==> config.mk <==
export PLATFORM = ihp-sg13g2
export DESIGN_NAME = cdb_arbiter_flat
export DESIGN_NICKNAME = d
export VERILOG_FILES = /design/src/rtl/cdb_arbiter_if.sv /design/src/rtl/cdb_arbiter.sv /design/src/flat_wrapper.sv
export SDC_FILE = /design/constraint.sdc
export NUM_CORES = 1
export LEC_CHECK = 0
export BUFFER_PORTS_ARGS = -buffer_cell sg13g2_buf_2
export CORE_MARGIN = 22
export CORE_UTILIZATION = 30
export CTS_CLUSTER_SIZE = 5
export DETAILED_ROUTE_END_ITERATION = 10
export PLACE_DENSITY = 0.48
export SLEW_MARGIN = 20
export SYNTH_ARGS = -nofsm -noshare
export SYNTH_HDL_FRONTEND = slang
export SYNTH_SLANG_ARGS = --single-unit
==> constraint.sdc <==
create_clock -name clk_in -period 3.2 [get_ports clk_in]
set_input_delay 0.32 -clock clk_in [delete_from_list [all_inputs] [get_ports clk_in]]
set_output_delay 0.32 -clock clk_in [all_outputs]
set_load 0.1 [all_outputs]
==> src/rtl/cdb_arbiter_if.sv <==
// CDB arbiter bus: three execution-unit result channels in, one registered
// common-data-bus broadcast out.
interface cdb_arbiter_if #(
    parameter int ROB_WIDTH_BIT = 5
);
    logic                     alu_valid;
    logic [ROB_WIDTH_BIT-1:0] alu_rob_id;
    logic [31:0]              alu_val;
    logic                     alu_ready;

    logic                     lsb_valid;
    logic [ROB_WIDTH_BIT-1:0] lsb_rob_id;
    logic [31:0]              lsb_val;
    logic                     lsb_ready;

    logic                     br_valid;
    logic [ROB_WIDTH_BIT-1:0] br_rob_id;
    logic [31:0]              br_val;
    logic                     br_ready;

    logic                     cdb_valid;
    logic [ROB_WIDTH_BIT-1:0] cdb_rob_id;
    logic [31:0]              cdb_val;
    logic [1:0]               cdb_src;

    // Execution units and ROB side
    modport master (
        output alu_valid, alu_rob_id, alu_val,
        output lsb_valid, lsb_rob_id, lsb_val,
        output br_valid, br_rob_id, br_val,
        input  alu_ready, lsb_ready, br_ready,
        input  cdb_valid, cdb_rob_id, cdb_val, cdb_src
    );

    // Arbiter side
    modport slave (
        input  alu_valid, alu_rob_id, alu_val,
        input  lsb_valid, lsb_rob_id, lsb_val,
        input  br_valid, br_rob_id, br_val,
        output alu_ready, lsb_ready, br_ready,
        output cdb_valid, cdb_rob_id, cdb_val, cdb_src
    );
endinterface

==> src/rtl/cdb_arbiter.sv <==
// Common data bus writeback arbiter. Each source (0 ALU, 1 LSB, 2 BR) owns a
// small FIFO; a round-robin scheduler drains at most one result per cycle onto
// a registered broadcast. A ROB clear flushes every buffered result.
module cdb_arbiter #(
    parameter int ROB_WIDTH_BIT  = 5,
    parameter int FIFO_DEPTH_BIT = 1
) (
    input  logic          clk_in,
    input  logic          rst_in,
    input  logic          rdy_in,
    input  logic          clear_in,
    cdb_arbiter_if.slave  bus
);
    localparam int NSRC  = 3;
    localparam int DEPTH = 1 << FIFO_DEPTH_BIT;
    localparam logic [FIFO_DEPTH_BIT:0] FULL_CNT = {1'b1, {FIFO_DEPTH_BIT{1'b0}}};

    typedef logic [ROB_WIDTH_BIT-1:0]  id_t;
    typedef logic [FIFO_DEPTH_BIT-1:0] ptr_t;
    typedef logic [FIFO_DEPTH_BIT:0]   cnt_t;

    logic        in_valid [NSRC];
    id_t         in_id    [NSRC];
    logic [31:0] in_val   [NSRC];
    logic        src_ready[NSRC];
    logic        push     [NSRC];
    logic        pop      [NSRC];

    id_t         mem_id   [NSRC][DEPTH];
    logic [31:0] mem_val  [NSRC][DEPTH];
    ptr_t        head     [NSRC];
    ptr_t        tail     [NSRC];
    cnt_t        count    [NSRC];
    id_t         head_id  [NSRC];
    logic [31:0] head_val [NSRC];
    logic [2:0]  not_empty;

    logic [1:0]  rr_last;
    logic [1:0]  cand0, cand1, cand2;
    logic        gnt_vld;
    logic [1:0]  gnt_idx;
    id_t         gnt_id;
    logic [31:0] gnt_val;
    logic        advance;

    logic        cdb_valid_q;
    id_t         cdb_rob_id_q;
    logic [31:0] cdb_val_q;
    logic [1:0]  cdb_src_q;

    // Next index in the three-way rotation 0 -> 1 -> 2 -> 0.
    function automatic logic [1:0] rr_succ(input logic [1:0] idx);
        return (idx >= 2'd2) ? 2'd0 : idx + 2'd1;
    endfunction

    // Normal operation: clock enabled and no flush pending this edge.
    assign advance = rdy_in && !clear_in;

    // Gather the three source channels into indexable arrays.
    always_comb begin
        in_valid[0] = bus.alu_valid;
        in_id[0]    = bus.alu_rob_id;
        in_val[0]   = bus.alu_val;
        in_valid[1] = bus.lsb_valid;
        in_id[1]    = bus.lsb_rob_id;
        in_val[1]   = bus.lsb_val;
        in_valid[2] = bus.br_valid;
        in_id[2]    = bus.br_rob_id;
        in_val[2]   = bus.br_val;
    end

    // Ready looks only at occupancy, never at a same-cycle pop or at x_valid;
    // it is held low while reset is asserted.
    always_comb begin
        for (int s = 0; s < NSRC; s++) begin
            src_ready[s] = !rst_in && advance && (count[s] != FULL_CNT);
            push[s]      = in_valid[s] && src_ready[s];
            not_empty[s] = (count[s] != '0);
            head_id[s]   = mem_id[s][head[s]];
            head_val[s]  = mem_val[s][head[s]];
        end
    end

    assign bus.alu_ready = src_ready[0];
    assign bus.lsb_ready = src_ready[1];
    assign bus.br_ready  = src_ready[2];

    // Round-robin pick: start after the last winner, the last winner goes last.
    always_comb begin
        cand0   = rr_succ(rr_last);
        cand1   = rr_succ(cand0);
        cand2   = rr_last;
        gnt_vld = 1'b1;
        gnt_idx = cand0;
        if (not_empty[cand0]) begin
            gnt_idx = cand0;
        end else if (not_empty[cand1]) begin
            gnt_idx = cand1;
        end else if (not_empty[cand2]) begin
            gnt_idx = cand2;
        end else begin
            gnt_vld = 1'b0;
        end
        case (gnt_idx)
            2'd1:    begin gnt_id = head_id[1]; gnt_val = head_val[1]; end
            2'd2:    begin gnt_id = head_id[2]; gnt_val = head_val[2]; end
            default: begin gnt_id = head_id[0]; gnt_val = head_val[0]; end
        endcase
        pop[0] = advance && gnt_vld && (gnt_idx == 2'd0);
        pop[1] = advance && gnt_vld && (gnt_idx == 2'd1);
        pop[2] = advance && gnt_vld && (gnt_idx == 2'd2);
    end

    // FIFO storage: payload only, written at the tail on an accepted push.
    always_ff @(posedge clk_in) begin
        for (int s = 0; s < NSRC; s++) begin
            if (push[s]) begin
                mem_id[s][tail[s]]  <= in_id[s];
                mem_val[s][tail[s]] <= in_val[s];
            end
        end
    end

    // FIFO pointers, scheduler state and the registered CDB broadcast.
    always_ff @(posedge clk_in or posedge rst_in) begin
        if (rst_in) begin
            for (int s = 0; s < NSRC; s++) begin
                head[s]  <= '0;
                tail[s]  <= '0;
                count[s] <= '0;
            end
            rr_last      <= 2'd2;
            cdb_valid_q  <= 1'b0;
            cdb_rob_id_q <= '0;
            cdb_val_q    <= '0;
            cdb_src_q    <= 2'd0;
        end else if (rdy_in) begin
            if (clear_in) begin
                for (int s = 0; s < NSRC; s++) begin
                    head[s]  <= '0;
                    tail[s]  <= '0;
                    count[s] <= '0;
                end
                rr_last     <= 2'd2;
                cdb_valid_q <= 1'b0;
            end else begin
                for (int s = 0; s < NSRC; s++) begin
                    if (push[s]) tail[s] <= tail[s] + 1'b1;
                    if (pop[s])  head[s] <= head[s] + 1'b1;
                    if (push[s] && !pop[s]) begin
                        count[s] <= count[s] + 1'b1;
                    end else if (!push[s] && pop[s]) begin
                        count[s] <= count[s] - 1'b1;
                    end
                end
                cdb_valid_q <= gnt_vld;
                if (gnt_vld) begin
                    cdb_rob_id_q <= gnt_id;
                    cdb_val_q    <= gnt_val;
                    cdb_src_q    <= gnt_idx;
                    rr_last      <= gnt_idx;
                end
            end
        end
    end

    assign bus.cdb_valid  = cdb_valid_q;
    assign bus.cdb_rob_id = cdb_rob_id_q;
    assign bus.cdb_val    = cdb_val_q;
    assign bus.cdb_src    = cdb_src_q;

endmodule

==> src/flat_wrapper.sv <==
// flat-port wrapper written by rule: the top's interface ports become plain ports
module cdb_arbiter_flat 
#(
    parameter int ROB_WIDTH_BIT  = 5,
    parameter int FIFO_DEPTH_BIT = 1
)
  (clk_in, rst_in, rdy_in, clear_in, bus_alu_valid, bus_alu_rob_id, bus_alu_val, bus_lsb_valid, bus_lsb_rob_id, bus_lsb_val, bus_br_valid, bus_br_rob_id, bus_br_val, bus_alu_ready, bus_lsb_ready, bus_br_ready, bus_cdb_valid, bus_cdb_rob_id, bus_cdb_val, bus_cdb_src);
  cdb_arbiter_if #(.ROB_WIDTH_BIT(ROB_WIDTH_BIT)) bus_i ();
  input  logic clk_in;
  input  logic rst_in;
  input  logic rdy_in;
  input  logic clear_in;
  input wire logic [$bits(bus_i.alu_valid)-1:0] bus_alu_valid;
  input wire logic [$bits(bus_i.alu_rob_id)-1:0] bus_alu_rob_id;
  input wire logic [$bits(bus_i.alu_val)-1:0] bus_alu_val;
  input wire logic [$bits(bus_i.lsb_valid)-1:0] bus_lsb_valid;
  input wire logic [$bits(bus_i.lsb_rob_id)-1:0] bus_lsb_rob_id;
  input wire logic [$bits(bus_i.lsb_val)-1:0] bus_lsb_val;
  input wire logic [$bits(bus_i.br_valid)-1:0] bus_br_valid;
  input wire logic [$bits(bus_i.br_rob_id)-1:0] bus_br_rob_id;
  input wire logic [$bits(bus_i.br_val)-1:0] bus_br_val;
  output wire logic [$bits(bus_i.alu_ready)-1:0] bus_alu_ready;
  output wire logic [$bits(bus_i.lsb_ready)-1:0] bus_lsb_ready;
  output wire logic [$bits(bus_i.br_ready)-1:0] bus_br_ready;
  output wire logic [$bits(bus_i.cdb_valid)-1:0] bus_cdb_valid;
  output wire logic [$bits(bus_i.cdb_rob_id)-1:0] bus_cdb_rob_id;
  output wire logic [$bits(bus_i.cdb_val)-1:0] bus_cdb_val;
  output wire logic [$bits(bus_i.cdb_src)-1:0] bus_cdb_src;
  assign bus_i.alu_valid = bus_alu_valid;
  assign bus_i.alu_rob_id = bus_alu_rob_id;
  assign bus_i.alu_val = bus_alu_val;
  assign bus_i.lsb_valid = bus_lsb_valid;
  assign bus_i.lsb_rob_id = bus_lsb_rob_id;
  assign bus_i.lsb_val = bus_lsb_val;
  assign bus_i.br_valid = bus_br_valid;
  assign bus_i.br_rob_id = bus_br_rob_id;
  assign bus_i.br_val = bus_br_val;
  assign bus_alu_ready = bus_i.alu_ready;
  assign bus_lsb_ready = bus_i.lsb_ready;
  assign bus_br_ready = bus_i.br_ready;
  assign bus_cdb_valid = bus_i.cdb_valid;
  assign bus_cdb_rob_id = bus_i.cdb_rob_id;
  assign bus_cdb_val = bus_i.cdb_val;
  assign bus_cdb_src = bus_i.cdb_src;
  cdb_arbiter #(.ROB_WIDTH_BIT(ROB_WIDTH_BIT), .FIFO_DEPTH_BIT(FIFO_DEPTH_BIT)) u_core (.clk_in(clk_in), .rst_in(rst_in), .rdy_in(rdy_in), .clear_in(clear_in), .bus(bus_i));
endmodule
Word-level counts from Yosys, hierarchy flattened
Memory sizes are Yosys's and may differ from the RTL's.
Index checks and enable logic that the tools add are counted.
{"block": "classes", "reduce_logical": 54, "bitwise_logic": 7, "order_cmp": 14, "n_eq_ne": 5, "n_mux": 73, "addsub": 14}
{"cell": "32-bit 2-to-1 mux", "count": 12}
{"cell": "64-bit 2-to-1 mux", "count": 3}
{"cell": "32-bit demux with 1-bit select", "count": 3}
{"cell": "32-bit case mux with 2 select lines", "count": 1}
{"cell": "5-bit 2-to-1 mux", "count": 12}
{"cell": "10-bit 2-to-1 mux", "count": 3}
{"cell": "2-bit 2-to-1 mux", "count": 13}
{"cell": "1-bit logical AND", "count": 21}
{"cell": "2-bit AND reduction", "count": 10}
{"cell": "2-bit nonzero test", "count": 10}
{"cell": "2-bit greater-or-equal comparator (second input constant)", "count": 8}
{"cell": "1-bit 2-to-1 mux", "count": 16}
{"cell": "5-bit demux with 1-bit select", "count": 3}
{"cell": "1-bit NOT with 2-bit output", "count": 6}
{"cell": "2-bit by 1-bit adder with 2-bit output (second input constant)", "count": 5}
{"cell": "5-bit case mux with 2 select lines", "count": 1}
{"cell": "2-bit by 3-bit < comparator with 1-bit output (second input constant)", "count": 3}
{"cell": "3-bit nonzero test", "count": 3}
{"cell": "1-bit logical NOT", "count": 8}
{"cell": "1-bit adder (second input constant)", "count": 6}
{"cell": "1-bit binary-select mux with 2-bit select", "count": 3}
{"cell": "2-bit by 1-bit < comparator with 1-bit output (second input constant)", "count": 3}
{"cell": "3-bit 2-to-1 mux", "count": 2}
{"cell": "6-bit 2-to-1 mux", "count": 1}
{"cell": "7 further kinds", "count": 11}
{"block": "word_totals", "register_bits": 54, "memories": 2, "inputBits": 118, "ramBits": 222}
{"memory": "u_core.mem_val", "depth": 3, "word_bits": 64, "read_ports": 3, "rd_clocked_by_memory_dff": 0, "write_ports": 3, "line_no": "cdb_arbiter.sv:30", "rtl": "logic [31:0] mem_val [NSRC][DEPTH];"}
{"memory": "u_core.mem_id", "depth": 3, "word_bits": 10, "read_ports": 3, "rd_clocked_by_memory_dff": 0, "write_ports": 3, "line_no": "cdb_arbiter.sv:29", "rtl": "id_t mem_id [NSRC][DEPTH];"}

Longest topological paths before layout
Gate-level depths: netlist of the first run.
{"block": "logic_depth", "depth_word": 14, "ltp_mapped": 9, "depth_no_buf": 5}

Worst setup path after synthesis of the first run
Ideal clock, no wire load.
{"block": "synth_path", "path_kind": "input port to flip-flop", "start": "in rst_in", "end": "reg u_core.count[1] (netlist name)", "arrival_time_ps": 2142, "path_stages": 5, "path_buffers": 0, "setup_ps": 118, "slack_ps": 940, "required_ps": 3082, "path_cell_list": "inv_1 and3_1 nand3_1 mux2_1 mux2_1"}
{"block": "synth_between", "elab_chain_len": 8, "elab_cells_between_ends": 11}
{"item": "start: declaration", "line_no": "flat_wrapper.sv:10", "rtl": "input logic rst_in;"}
{"item": "1-bit logical NOT *", "line_no": "cdb_arbiter.sv:76", "rtl": "src_ready[s] = !rst_in && advance && (count[s] != FULL_CNT);"}
{"item": "1-bit logical AND * (2 in a row)", "line_no": "cdb_arbiter.sv:76"}
{"item": "via bus_br_ready", "line_no": "flat_wrapper.sv:24", "rtl": "output wire logic [$bits(bus_i.br_ready)-1:0] bus_br_ready;"}
{"item": "1-bit logical AND *", "line_no": "cdb_arbiter.sv:77", "rtl": "push[s] = in_valid[s] && src_ready[s];"}
{"item": "1-bit logical NOT", "line_no": "cdb_arbiter.sv:152", "rtl": "end else if (!push[s] && pop[s]) begin"}
{"item": "1-bit logical AND", "line_no": "cdb_arbiter.sv:152"}
{"item": "3-bit nonzero test (no source line)"}
{"item": "2-bit AND reduction (no source line)"}
{"item": "end signal: indexed assignment", "line_no": "cdb_arbiter.sv:151", "rtl": "count[s] <= count[s] + 1'b1;"}
{"item": "end signal: indexed assignment", "line_no": "cdb_arbiter.sv:153", "rtl": "count[s] <= count[s] - 1'b1;"}
{"item": "end: declaration", "line_no": "cdb_arbiter.sv:33", "rtl": "cnt_t count [NSRC];"}
Mark *: on every way through the listed nets, which the timed path passes. The rest lies on a longest branch.
A chain may end at the register's enable or synchronous reset.

==> impl_metrics.xml, run 1 <==
<?xml version="1.0" encoding="UTF-8"?>
<metrics>
  <group name="status">
    <metric name="status" unit="">finished, final reports clean</metric>
  </group>
  <group name="synthesis">
    <metric name="synth.top_cells.by_area" unit="">dfrbpq_1 (60%), mux2_1 (27%), a22oi_1 (3.6%)</metric>
    <metric name="synth_comb_area_leader" unit="">multiplexers</metric>
    <metric name="seq_area_frac_synth" unit="%">59.8</metric>
    <metric name="netlist.area_leader.share" unit="%">59.8</metric>
    <metric name="ys_types" unit="">32</metric>
    <metric name="post_synth.cell_area_avg" unit="um^2">25.0</metric>
    <metric name="yosysTopAreaCell" unit="">dfrbpq_1</metric>
    <metric name="ys_dominant_reg_cell" unit="">dfrbpq_1</metric>
    <metric name="post_synth_instance_area" unit="um^2">22600</metric>
    <metric name="post-synth-top-count-cell" unit="">mux2_1</metric>
    <metric name="synth_compound_area_share" unit="%">5.59</metric>
    <metric name="synth_top_cells_by_count" unit="">mux2_1 (338), dfrbpq_1 (276), a22oi_1 (76)</metric>
    <metric name="synth_cells" unit="">906</metric>
    <metric name="synth_simple_gate_area_share" unit="%">3.21</metric>
    <metric name="yosys-mux-area-fraction" unit="%">27.1</metric>
    <metric name="synthXorXnorAreaFrac" unit="%">0.321</metric>
    <metric name="ys_seq_elements" unit="">276</metric>
    <metric name="yosysWarningCount" unit="">3</metric>
  </group>
  <group name="sta">
    <metric name="fanout_violations" unit="">0</metric>
    <metric name="max_clock_freq" unit="GHz">0.537</metric>
    <metric name="fin_hold_ws" unit="ns">0.176</metric>
    <metric name="report.final.hold_viol_count" unit="">0</metric>
    <metric name="timing.final.max_slew_violations" unit="">0</metric>
    <metric name="tns" unit="ns">0</metric>
    <metric name="final_min_period_over_clock_period" unit="%">58.2</metric>
    <metric name="timing.final.crit_period" unit="ns">1.86</metric>
    <metric name="postLayoutSetupSlackWorst" unit="ns">1.34</metric>
    <metric name="finalSetupViolCount" unit="">0</metric>
    <metric name="setup_repair_after_global_routing_missed_its_margin" unit="">false</metric>
    <metric name="worst_clock_skew" unit="ns">0.0122</metric>
    <metric name="least_margin_pin_slew" unit="ns">0.546</metric>
    <metric name="worst_case_headroom_to_the_max_slew_limit" unit="%">78.2</metric>
  </group>
  <group name="placed_design">
    <metric name="dp_slack" unit="ns">1.04</metric>
    <metric name="globalplace.congestion" unit="">0.525</metric>
    <metric name="io_buffers" unit="">160</metric>
    <metric name="detailed_place.area" unit="um^2">25400</metric>
    <metric name="hpwl" unit="um">37600</metric>
  </group>
  <group name="clock_tree">
    <metric name="clock_sink_count" unit="">276</metric>
    <metric name="max-clock-path-buffers" unit="">3</metric>
    <metric name="tritoncts" unit="">built</metric>
    <metric name="clk-insertion-delay-late" unit="ns">0.34</metric>
    <metric name="cts_hold_buf" unit="">0</metric>
    <metric name="htree_levels" unit="">3</metric>
    <metric name="cts.root.buffer_cell" unit="">buf_8</metric>
    <metric name="post-cts-setup-buffer-count" unit="">0</metric>
    <metric name="post_cts_resize_count" unit="">0</metric>
    <metric name="cts_made_buffers" unit="">65</metric>
    <metric name="clkTransAtPathRegs" unit="ns">0.02</metric>
  </group>
  <group name="die">
    <metric name="pin_count" unit="">161</metric>
    <metric name="die_area" unit="um^2">102000</metric>
    <metric name="dieWidth" unit="um">319</metric>
    <metric name="die_y" unit="um">319</metric>
    <metric name="initial_core_util" unit="%">30.3</metric>
    <metric name="well_tap_count" unit="">0</metric>
    <metric name="placementRows" unit="">72</metric>
    <metric name="placeableCoreArea" unit="um^2">74600</metric>
  </group>
  <group name="worst_setup_path">
    <metric name="cp_required" unit="ns">3.41</metric>
    <metric name="setup.worst_path.start_class" unit="">flip-flop</metric>
    <metric name="cp_cell_sequence" unit="">nand2b_1 &gt; nand4_1 &gt; nor2_1 &gt; buf_2 &gt; mux2_1</metric>
    <metric name="path_buf_inv" unit="">1</metric>
    <metric name="setup.worst_path.class" unit="">reg2reg</metric>
    <metric name="critPathMaxFanout" unit="">8</metric>
    <metric name="critical_path.top_delay_family" unit="">simple AND/OR/NAND/NOR gates</metric>
    <metric name="critical_path_cell_with_the_highest_stage_delay" unit="">nor2_1</metric>
    <metric name="arrival_time_at_the_worst_endpoint" unit="ns">2.08</metric>
    <metric name="worst_path_largest_cell_delay" unit="ns">0.55</metric>
    <metric name="end_kind" unit="">flip-flop</metric>
  </group>
  <group name="grt">
    <metric name="grt_max_degree" unit="">9</metric>
    <metric name="grt_pass1_vias" unit="">8806</metric>
    <metric name="grt_antenna_before_repair" unit="">0</metric>
    <metric name="total_congestion_overflow_after_global_routing" unit="">0</metric>
    <metric name="global_route.usage.total" unit="%">6.06</metric>
    <metric name="grt_first_pass_wirelength" unit="um">68500</metric>
  </group>
  <group name="layout">
    <metric name="fin_area" unit="um^2">28200</metric>
    <metric name="final_layout_size_suffix_gt1_share" unit="%">17.1</metric>
    <metric name="multi_input_area" unit="um^2">8200</metric>
    <metric name="num_antenna_cells" unit="">0</metric>
    <metric name="fin_util" unit="%">37.8</metric>
    <metric name="synthToLayoutAreaGrowth" unit="%">24.7</metric>
    <metric name="fillers" unit="">4562</metric>
    <metric name="layout.area.seq" unit="um^2">13500</metric>
    <metric name="final_nets" unit="">1479</metric>
  </group>
  <group name="detailed_routing">
    <metric name="wire_per_inst" unit="um">35.0</metric>
    <metric name="dr_vias" unit="">7743</metric>
    <metric name="drtPass1Iterations" unit="">4</metric>
    <metric name="route.detailed.vias_per_inst" unit="">5.69</metric>
    <metric name="drc_errors" unit="">0</metric>
    <metric name="dr.first_iter.drc_count" unit="">306</metric>
    <metric name="drt.antenna.violating_nets" unit="">0</metric>
    <metric name="wirelength" unit="um">47600</metric>
  </group>
  <group name="power_and_ir_drop">
    <metric name="p_sw" unit="uW">3550</metric>
    <metric name="power.static_leakage" unit="uW">3.09</metric>
    <metric name="irDropWorstVdd" unit="mV">6.10</metric>
    <metric name="internal_power" unit="uW">10700</metric>
    <metric name="clkPwrFrac" unit="%">27.6</metric>
    <metric name="power_switching_share" unit="%">24.8</metric>
    <metric name="combinationalPowerShare" unit="%">23.5</metric>
    <metric name="powerDensity" unit="nW/um^2">506</metric>
    <metric name="share_seq_of_total_power" unit="%">48.9</metric>
  </group>
  <group name="flow_run">
    <metric name="max-cap-violations" unit="">0</metric>
  </group>
  <group name="worst_hold_path">
    <metric name="holdCritPathClass" unit="">in2reg</metric>
  </group>
</metrics>
-- layer usage --
layer | routed length (um) | vias to the layer above | share of wire (%) | track usage (%)
Metal2 | 25600 | 3492 | 54 | 14.4
Metal1 | - | 4211 | - | -
Metal5 | 0 | - | 0 | 0
Metal3 | 21800 | 40 | 46 | 10.2
Metal4 | 132 | 0 | 0.28 | 0
-- through the flow --
step,total power [uW],std cells
2_1_floorplan,9510,1127
3_3_place_gp,10400,1294
3_5_place_dp,10400,1294
4_1_cts,14400,1361
5_1_grt,14900,1361
6_report,14300,1361
-- state kept, by name (all words and copies together) (netlist names) --
name,cells
u_core.cand2,2
u_core.bus.cdb_rob_id,5
u_core.count,6
u_core.mem_id,30
u_core.bus.cdb_val,32
u_core.tail,3
u_core.head,3
u_core.bus.cdb_src,2
u_core.bus.cdb_valid,1
u_core.mem_val,192
-- final timing paths --
| check | start | end | slack [ns] | depth (start not counted) |
|---|---|---|---|---|
| max in group asynchronous | rst_in | u_core.bus.cdb_val[24] | 2.03 | 5 |
| worst min register to register | u_core.bus.cdb_src[1] | u_core.bus.cdb_src[1] | 0.31 | 1 |
| worst max-delay path | u_core.count[0] | u_core.mem_val[0][188] | 1.34 | 5 |
| worst max register to register | u_core.count[0] | u_core.mem_val[0][188] | 1.34 | 5 |
| worst min-delay path | bus_alu_val[11] | u_core.mem_val[0][43] | 0.18 | 2 |
| min in group asynchronous | rst_in | u_core.count[5] | 0.56 | 3 |
-- logic make-up (layout without fill, tap and decap cells) --
group                     after synthesis  in the layout
buffers and inverters                  82            316
and+or+nand+nor                        82             82
xor gates and xnor gates                5              5
muxes                                 338            338
other                                   1            222
DFF                                   276            276
AOI/OAI and AO/OA                     122            122
-- final cells by class --
type	instances	area share, %
Clock buffer	66	9.84
Clock inverter	1	0.0193
Inverter	9	0.174
Multi-Input combinational cell	547	29.1
Sequential cell	276	47.9
Tie cell	222	5.71
Timing Repair Buffer	240	7.23
-- placed cells by master, fill, tap and decap left out, drive strengths merged, types with 8 or more instances in the layout --
cell and instances:
a21oi 8, mux2 338, nand2 27, nor2 18, o21ai 32, buf 306
inv 10, a22oi 76, tiehi 222, dfrbpq 276
-- power groups by stage --
stage          Combinational [uW]  Clock (uW)  Sequential, uW
6_report                     3350        3950            6980
5_1_grt                      3640        4130            7100
4_1_cts                      3420        3990            7000
3_5_place_dp                 3400           0            7030
3_3_place_gp                 3390           0            7030
2_1_floorplan                2010           0            7490
Note: power is estimated with default switching activity, not from simulation.
==> run 2: changes to the inputs <==
==> constraint.sdc (replaced) <==
create_clock -name clk_in -period 1.9 [get_ports clk_in]
set_input_delay 0.19 -clock clk_in [delete_from_list [all_inputs] [get_ports clk_in]]
set_output_delay 0.19 -clock clk_in [all_outputs]
set_load 0.1 [all_outputs]
==> run 2 against run 1 <==
Register-to-register slack got worse by 0.99 ns. Final cell count is 1.3% higher. Final area up 1.1%. First-iteration DRC count down 24%. Power rose by 69%. Die area is the same. Clock skew down 0.0021 ns. Worst hold slack worse by 0.12 ns. Setup slack got worse by 0.99 ns. Critical path type unchanged. Sequential share of layout area is 0.54 points lower. Non-clock buffer count grew 18.
==> impl_metrics.xml, run 2 (synthesized netlist as in run 1, its figures left out) <==
<?xml version="1.0" encoding="UTF-8"?>
<metrics>
  <group name="die">
    <metric name="initial_core_util" unit="%">30.3</metric>
    <metric name="die_area" unit="um^2">102000</metric>
    <metric name="placeableCoreArea" unit="um^2">74600</metric>
    <metric name="well_tap_count" unit="">0</metric>
    <metric name="pin_count" unit="">161</metric>
    <metric name="placementRows" unit="">72</metric>
    <metric name="die_y" unit="um">319</metric>
    <metric name="dieWidth" unit="um">319</metric>
  </group>
  <group name="detailed_routing">
    <metric name="wire_per_inst" unit="um">34.6</metric>
    <metric name="drt.antenna.violating_nets" unit="">0</metric>
    <metric name="drtPass1Iterations" unit="">5</metric>
    <metric name="detail_route.wirelength.metal2" unit="um">25300</metric>
    <metric name="highest_layer" unit="">Metal4</metric>
    <metric name="dr_vias" unit="">7765</metric>
    <metric name="drc_errors" unit="">0</metric>
    <metric name="dr.first_iter.drc_count" unit="">232</metric>
    <metric name="route.detailed.vias_per_inst" unit="">5.63</metric>
    <metric name="wirelength" unit="um">47700</metric>
    <metric name="routed-wl-metal3" unit="um">22100</metric>
    <metric name="wl_metal4" unit="um">260</metric>
  </group>
  <group name="sta">
    <metric name="max_clock_freq" unit="GHz">0.643</metric>
    <metric name="postLayoutSetupSlackWorst" unit="ns">0.345</metric>
    <metric name="fin_hold_ws" unit="ns">0.0517</metric>
    <metric name="worst_case_headroom_to_the_max_slew_limit" unit="%">79.5</metric>
    <metric name="final_min_period_over_clock_period" unit="%">81.9</metric>
    <metric name="report.final.hold_viol_count" unit="">0</metric>
    <metric name="setup_repair_after_global_routing_missed_its_margin" unit="">false</metric>
    <metric name="timing.final.crit_period" unit="ns">1.56</metric>
    <metric name="tns" unit="ns">0</metric>
    <metric name="fanout_violations" unit="">0</metric>
    <metric name="finalSetupViolCount" unit="">0</metric>
    <metric name="least_margin_pin_slew" unit="ns">0.515</metric>
    <metric name="timing.final.max_slew_violations" unit="">0</metric>
    <metric name="worst_clock_skew" unit="ns">0.0101</metric>
  </group>
  <group name="grt">
    <metric name="global_route.usage.total" unit="%">6.08</metric>
    <metric name="grt_pass1_vias" unit="">8873</metric>
    <metric name="total_congestion_overflow_after_global_routing" unit="">0</metric>
    <metric name="grt_max_degree" unit="">9</metric>
    <metric name="grt_antenna_before_repair" unit="">0</metric>
    <metric name="grt_first_pass_wirelength" unit="um">69100</metric>
  </group>
  <group name="layout">
    <metric name="final_layout_size_suffix_gt1_share" unit="%">19.1</metric>
    <metric name="final_cell_mix" unit="">mux2_1 (338), dfrbpq_1 (276), tiehi (222), buf_2 (177), a22oi_1 (76)</metric>
    <metric name="final_cells" unit="">1379</metric>
    <metric name="leading_cell_type_in_the_layout_fill_and_taps_excluded" unit="">mux2_1</metric>
    <metric name="final_nets" unit="">1497</metric>
    <metric name="synthToLayoutAreaGrowth" unit="%">26.1</metric>
    <metric name="num_antenna_cells" unit="">0</metric>
    <metric name="largest_reg_flops" unit="">192</metric>
  </group>
  <group name="power_and_ir_drop">
    <metric name="power.static_leakage" unit="uW">3.08</metric>
    <metric name="design_power_total" unit="uW">24200</metric>
    <metric name="powerDensity" unit="nW/um^2">847</metric>
    <metric name="irDropWorstVdd" unit="mV">15.2</metric>
  </group>
  <group name="worst_setup_path">
    <metric name="arrival_time_at_the_worst_endpoint" unit="ns">1.76</metric>
    <metric name="setup.worst_path.class" unit="">reg2reg</metric>
    <metric name="cp_required" unit="ns">2.10</metric>
    <metric name="end_kind" unit="">flip-flop</metric>
    <metric name="setup.worst_path.start_class" unit="">flip-flop</metric>
    <metric name="critPathMaxFanout" unit="">7</metric>
  </group>
  <group name="clock_tree">
    <metric name="post-cts-setup-buffer-count" unit="">0</metric>
    <metric name="cts_made_buffers" unit="">65</metric>
    <metric name="htree_levels" unit="">3</metric>
    <metric name="clock_sink_count" unit="">276</metric>
    <metric name="tritoncts" unit="">built</metric>
    <metric name="cts_hold_buf" unit="">0</metric>
    <metric name="clk-insertion-delay-late" unit="ns">0.33</metric>
    <metric name="max-clock-path-buffers" unit="">3</metric>
    <metric name="post_cts_resize_count" unit="">0</metric>
    <metric name="clkTransAtPathRegs" unit="ns">0.02</metric>
    <metric name="cts.root.buffer_cell" unit="">buf_8</metric>
  </group>
  <group name="placed_design">
    <metric name="globalplace.congestion" unit="">0.527</metric>
    <metric name="place.detailed.instances" unit="">1312</metric>
    <metric name="io_buffers" unit="">160</metric>
    <metric name="hpwl" unit="um">37800</metric>
    <metric name="dp_slack" unit="ns">0.204</metric>
  </group>
  <group name="flow_run">
    <metric name="max-cap-violations" unit="">0</metric>
  </group>
  <group name="worst_hold_path">
    <metric name="holdCritPathClass" unit="">in2reg</metric>
  </group>
  <group name="status">
    <metric name="status" unit="">finished, final reports clean</metric>
  </group>
</metrics>
-- run 2: changes by cell type in the layout (fill, tap and decap cells not counted), sizes merged --
| cell | change |
|---|---|
| buf | +18 |
-- run 2: worst paths after layout --
check | from | to | slack [ns] | depth (start not counted)
min in group asynchronous | rst_in | u_core.head[2] | 0.11 | 2
hold reg to reg | u_core.bus.cdb_valid | u_core.bus.cdb_valid | 0.30 | 2
hold / removal | bus_lsb_val[26] | u_core.mem_val[0][122] | 0.05 | 2
setup / recovery | u_core.cand2[1] | u_core.bus.cdb_val[3] | 0.34 | 8
max in group asynchronous | rst_in | u_core.bus.cdb_val[19] | 0.83 | 6
setup reg to reg | u_core.cand2[1] | u_core.bus.cdb_val[3] | 0.34 | 8
-- run 2: critical path: stages (launching register included) --
cell	delay, ns
dfrbpq_1	0.20
buf_1	0.15
nor2b_1	0.06
o21ai_1	0.12
nand2_1	0.35
buf_2	0.21
buf_1	0.15
a22oi_1	0.11
o21ai_1	0.06
-- run 2: area by class of cell --
class	count	area, um^2
inverter	9	50.8
timing repair buffer	258	2360
sequential	276	13500
tie	222	1610
clock inverter	1	5.44
clock buffer	66	2780
fill	4533	46100
multi-input combinational	547	8200
-- run 2: power breakdown --
group	switching, uW	total, uW	internal (uW)
Clock	2020	6650	4630
Sequential	806	11700	10900
Combinational	3200	5770	2570
Total	6030	24200	18100
-- run 2: stage by stage --
stage	utilization [%]	cell area [um^2]
finish	38.2	28500
global route	38.2	28500
CTS	38.2	28500
detailed placement	34.5	25700
global placement	34.5	25700
floorplan	-	24200
-- run 2: per-layer routing --
metal   vias up  global-route usage [%]
Metal5        -                       0
Metal1     4253                       -
Metal2     3460                    14.4
Metal4        0                       0
Metal3       52                    10.3
==> run 3: changes to the inputs <==
--- a/config.mk
+++ b/config.mk
@@ -10,7 +10,7 @@
 export CORE_UTILIZATION = 30
 export CTS_CLUSTER_SIZE = 5
 export DETAILED_ROUTE_END_ITERATION = 10
-export PLACE_DENSITY = 0.48
+export PLACE_DENSITY = 0.5
 export SLEW_MARGIN = 20
 export SYNTH_ARGS = -nofsm -noshare
 export SYNTH_HDL_FRONTEND = slang
==> constraint.sdc (replaced) <==
create_clock -name clk_in -period 1.35 [get_ports clk_in]
set_input_delay 0.135 -clock clk_in [delete_from_list [all_inputs] [get_ports clk_in]]
set_output_delay 0.135 -clock clk_in [all_outputs]
set_load 0.1 [all_outputs]
==> run 3 against run 2 <==
Setup slack lost 0.25 ns. Via count grew 6.9%. Worst hold slack lost 0.023 ns. Combinational power grew 55%. Largest power group unchanged.
==> impl_metrics.xml, run 3 (synthesized netlist as in run 1, its figures left out) <==
<?xml version="1.0" encoding="UTF-8"?>
<metrics>
  <group name="worst_setup_path">
    <metric name="r2r_start" unit="">u_core.count[2]</metric>
    <metric name="worstSetupEndpoint" unit="">u_core.bus.cdb_val[8]</metric>
    <metric name="crit_startpoint" unit="">u_core.count[2]</metric>
    <metric name="cp_cell_sequence" unit="">or2_1 &gt; a21oi_1 &gt; and3_1 &gt; buf_8 &gt; buf_8 &gt; buf_8 &gt; a22oi_1 &gt; o21ai_1</metric>
    <metric name="critical_path.reg2reg.endpoint" unit="">u_core.bus.cdb_val[8]</metric>
    <metric name="cp_required" unit="ns">1.55</metric>
    <metric name="reg2reg_depth" unit="">8</metric>
    <metric name="end_kind" unit="">flip-flop</metric>
    <metric name="critical_path_cell_with_the_highest_stage_delay" unit="">dfrbpq_1</metric>
    <metric name="setup.worst_path.start_class" unit="">flip-flop</metric>
    <metric name="critPathMostFrequentCell" unit="">buf_8</metric>
    <metric name="arrival_time_at_the_worst_endpoint" unit="ns">1.45</metric>
    <metric name="worst_path_largest_cell_delay" unit="ns">0.23</metric>
    <metric name="critPathMaxFanout" unit="">8</metric>
    <metric name="ff2ff_setup_slack" unit="ns">0.1</metric>
    <metric name="setup.worst_path.class" unit="">reg2reg</metric>
  </group>
  <group name="sta">
    <metric name="fanout_violations" unit="">0</metric>
    <metric name="finalSetupViolCount" unit="">0</metric>
    <metric name="setup_repair_after_global_routing_missed_its_margin" unit="">true</metric>
    <metric name="final_min_period_over_clock_period" unit="%">92.9</metric>
    <metric name="report.final.hold_viol_count" unit="">0</metric>
    <metric name="max_clock_freq" unit="GHz">0.797</metric>
    <metric name="worst_case_headroom_to_the_max_slew_limit" unit="%">88.1</metric>
    <metric name="postLayoutSetupSlackWorst" unit="ns">0.0953</metric>
    <metric name="timing.final.max_slew_violations" unit="">0</metric>
    <metric name="timing.final.crit_period" unit="ns">1.25</metric>
    <metric name="fin_hold_ws" unit="ns">0.0285</metric>
    <metric name="least_margin_pin_slew" unit="ns">0.299</metric>
    <metric name="worst_clock_skew" unit="ns">0.0154</metric>
  </group>
  <group name="status">
    <metric name="status" unit="">finished, final reports clean</metric>
  </group>
  <group name="clock_tree">
    <metric name="clk-insertion-delay-late" unit="ns">0.34</metric>
    <metric name="max-clock-path-buffers" unit="">3</metric>
    <metric name="clock_sink_count" unit="">276</metric>
    <metric name="cts.root.buffer_cell" unit="">buf_8</metric>
    <metric name="clkTransAtPathRegs" unit="ns">0.03</metric>
    <metric name="cts_made_buffers" unit="">65</metric>
    <metric name="htree_levels" unit="">3</metric>
    <metric name="tritoncts" unit="">built</metric>
  </group>
  <group name="layout">
    <metric name="fin_util" unit="%">41.6</metric>
    <metric name="largest_reg_flops" unit="">192</metric>
    <metric name="fillers" unit="">4369</metric>
    <metric name="final_cell_mix" unit="">mux2_1 (338), dfrbpq_1 (271), tiehi (222), buf_2 (185), dlygate4sd3_1 (108)</metric>
    <metric name="multi_input_area" unit="um^2">8220</metric>
    <metric name="leading_cell_type_in_the_layout_fill_and_taps_excluded" unit="">mux2_1</metric>
    <metric name="final_nets" unit="">1634</metric>
    <metric name="final_layout_size_suffix_gt1_share" unit="%">20.4</metric>
    <metric name="final_cells" unit="">1516</metric>
    <metric name="synthToLayoutAreaGrowth" unit="%">37.3</metric>
    <metric name="num_antenna_cells" unit="">0</metric>
    <metric name="layout.area.seq" unit="um^2">13500</metric>
  </group>
  <group name="power_and_ir_drop">
    <metric name="p_sw" unit="uW">8700</metric>
    <metric name="irDropWorstVdd" unit="mV">18.8</metric>
    <metric name="powerDensity" unit="nW/um^2">1120</metric>
    <metric name="power_switching_share" unit="%">24.9</metric>
    <metric name="internal_power" unit="uW">26200</metric>
    <metric name="share_seq_of_total_power" unit="%">47.4</metric>
    <metric name="combinationalPowerShare" unit="%">25.7</metric>
    <metric name="power.static_leakage" unit="uW">2.98</metric>
    <metric name="clkPwrFrac" unit="%">26.9</metric>
  </group>
  <group name="die">
    <metric name="die_y" unit="um">319</metric>
    <metric name="dieWidth" unit="um">319</metric>
    <metric name="well_tap_count" unit="">0</metric>
    <metric name="placeableCoreArea" unit="um^2">74600</metric>
    <metric name="placementRows" unit="">72</metric>
    <metric name="die_area" unit="um^2">102000</metric>
    <metric name="pin_count" unit="">161</metric>
    <metric name="initial_core_util" unit="%">30.3</metric>
  </group>
  <group name="placed_design">
    <metric name="hpwl" unit="um">38600</metric>
    <metric name="place.detailed.instances" unit="">1337</metric>
    <metric name="io_buffers" unit="">160</metric>
    <metric name="globalplace.congestion" unit="">0.524</metric>
    <metric name="dp_slack" unit="ns">0.00338</metric>
  </group>
  <group name="flow_run">
    <metric name="max-cap-violations" unit="">0</metric>
  </group>
  <group name="grt">
    <metric name="total_congestion_overflow_after_global_routing" unit="">0</metric>
    <metric name="global_route.usage.total" unit="%">6.27</metric>
    <metric name="grt_first_pass_wirelength" unit="um">72000</metric>
    <metric name="grt_max_degree" unit="">9</metric>
    <metric name="grt_pass1_vias" unit="">9400</metric>
    <metric name="grt_antenna_before_repair" unit="">0</metric>
  </group>
  <group name="detailed_routing">
    <metric name="drt.antenna.violating_nets" unit="">0</metric>
    <metric name="dr.first_iter.drc_count" unit="">240</metric>
    <metric name="detail_route.wirelength.metal2" unit="um">26900</metric>
    <metric name="wirelength" unit="um">49400</metric>
    <metric name="drtPass1Iterations" unit="">4</metric>
    <metric name="wire_per_inst" unit="um">32.6</metric>
    <metric name="drc_errors" unit="">0</metric>
    <metric name="routed-wl-metal3" unit="um">22100</metric>
    <metric name="wl_metal4" unit="um">336</metric>
    <metric name="route.detailed.vias_per_inst" unit="">5.48</metric>
    <metric name="dr_vias" unit="">8301</metric>
  </group>
  <group name="worst_hold_path">
    <metric name="holdCritPathClass" unit="">in2reg</metric>
  </group>
</metrics>
## run 3: changes by cell type in the layout (fill, tap and decap cells not counted), sizes merged
cell and change:
dlygate4sd3 +108, buf +29
## run 3: power by group through the flow
| stage | logic, uW | registers [uW] | clock network (uW) |
|---|---|---|---|
| floorplan | 4810 | 17800 | 0 |
| global placement | 8730 | 16600 | 0 |
| detailed placement | 8760 | 16600 | 0 |
| CTS | 9010 | 16600 | 9480 |
| global route | 9710 | 16800 | 9790 |
| finish | 8960 | 16500 | 9400 |
## run 3: worst min-delay path by stage
| stage | startpoint | endpoint | cells past startpoint |
|---|---|---|---|
| 2_1_floorplan | bus_lsb_val[4] | u_core.mem_val[0][100] | 1 |
| 3_3_place_gp | u_core.bus.cdb_valid | u_core.bus.cdb_valid | 2 |
| 3_5_place_dp | u_core.bus.cdb_valid | u_core.bus.cdb_valid | 2 |
| 4_1_cts | bus_lsb_val[12] | u_core.mem_val[0][108] | 2 |
| 5_1_grt | bus_lsb_val[16] | u_core.mem_val[0][112] | 2 |
| 6_report | bus_br_val[0] | u_core.mem_val[0][160] | 2 |
## run 3: per-layer routing
| metal | up-vias | global-route usage, % | part of all wire (%) |
|---|---|---|---|
| Metal5 | - | 0 | 0 |
| Metal1 | 4518 | - | - |
| Metal4 | 0 | 0 | 0.68 |
| Metal3 | 55 | 10.3 | 45 |
| Metal2 | 3728 | 15.2 | 55 |
## run 3: repair_timing
item,4_1_cts,5_1_grt
gates cloned,0,0
gates resized for setup,2,10
endpoints found under the setup margin,4,62
setup buffers,0,4
endpoints found under the hold margin,203,5
pin swaps,0,9
hold buffers,104,4
## run 3: worst max-delay path: cells and delay by family (launching register included)
kind	cells	cell delay, ns
compound gates	3	0.23
simple gates	2	0.36
flops	1	0.23
buf+inv	3	0.29
## run 3: cell type report
type                    instances  area share (%)
clock buffers                  66            8.94
flip-flops and latches        276            43.6
repair buffers                395            15.6
inverters                       9           0.175
multi-input cells             547            26.5
tie cells                     222            5.19
clock inverters                 1          0.0175
## run 3: through the flow
| stage | total power [uW] | cell area [um^2] | setup TNS, ns |
|---|---|---|---|
| floorplan | 22600 | 24400 | -17.94 |
| global route | 36300 | 31100 | -0.00580 |
| finish | 34900 | 31100 | 0 |
| global placement | 25300 | 26400 | 0 |
| detailed placement | 25400 | 26400 | 0 |
| CTS | 35000 | 30900 | 0 |
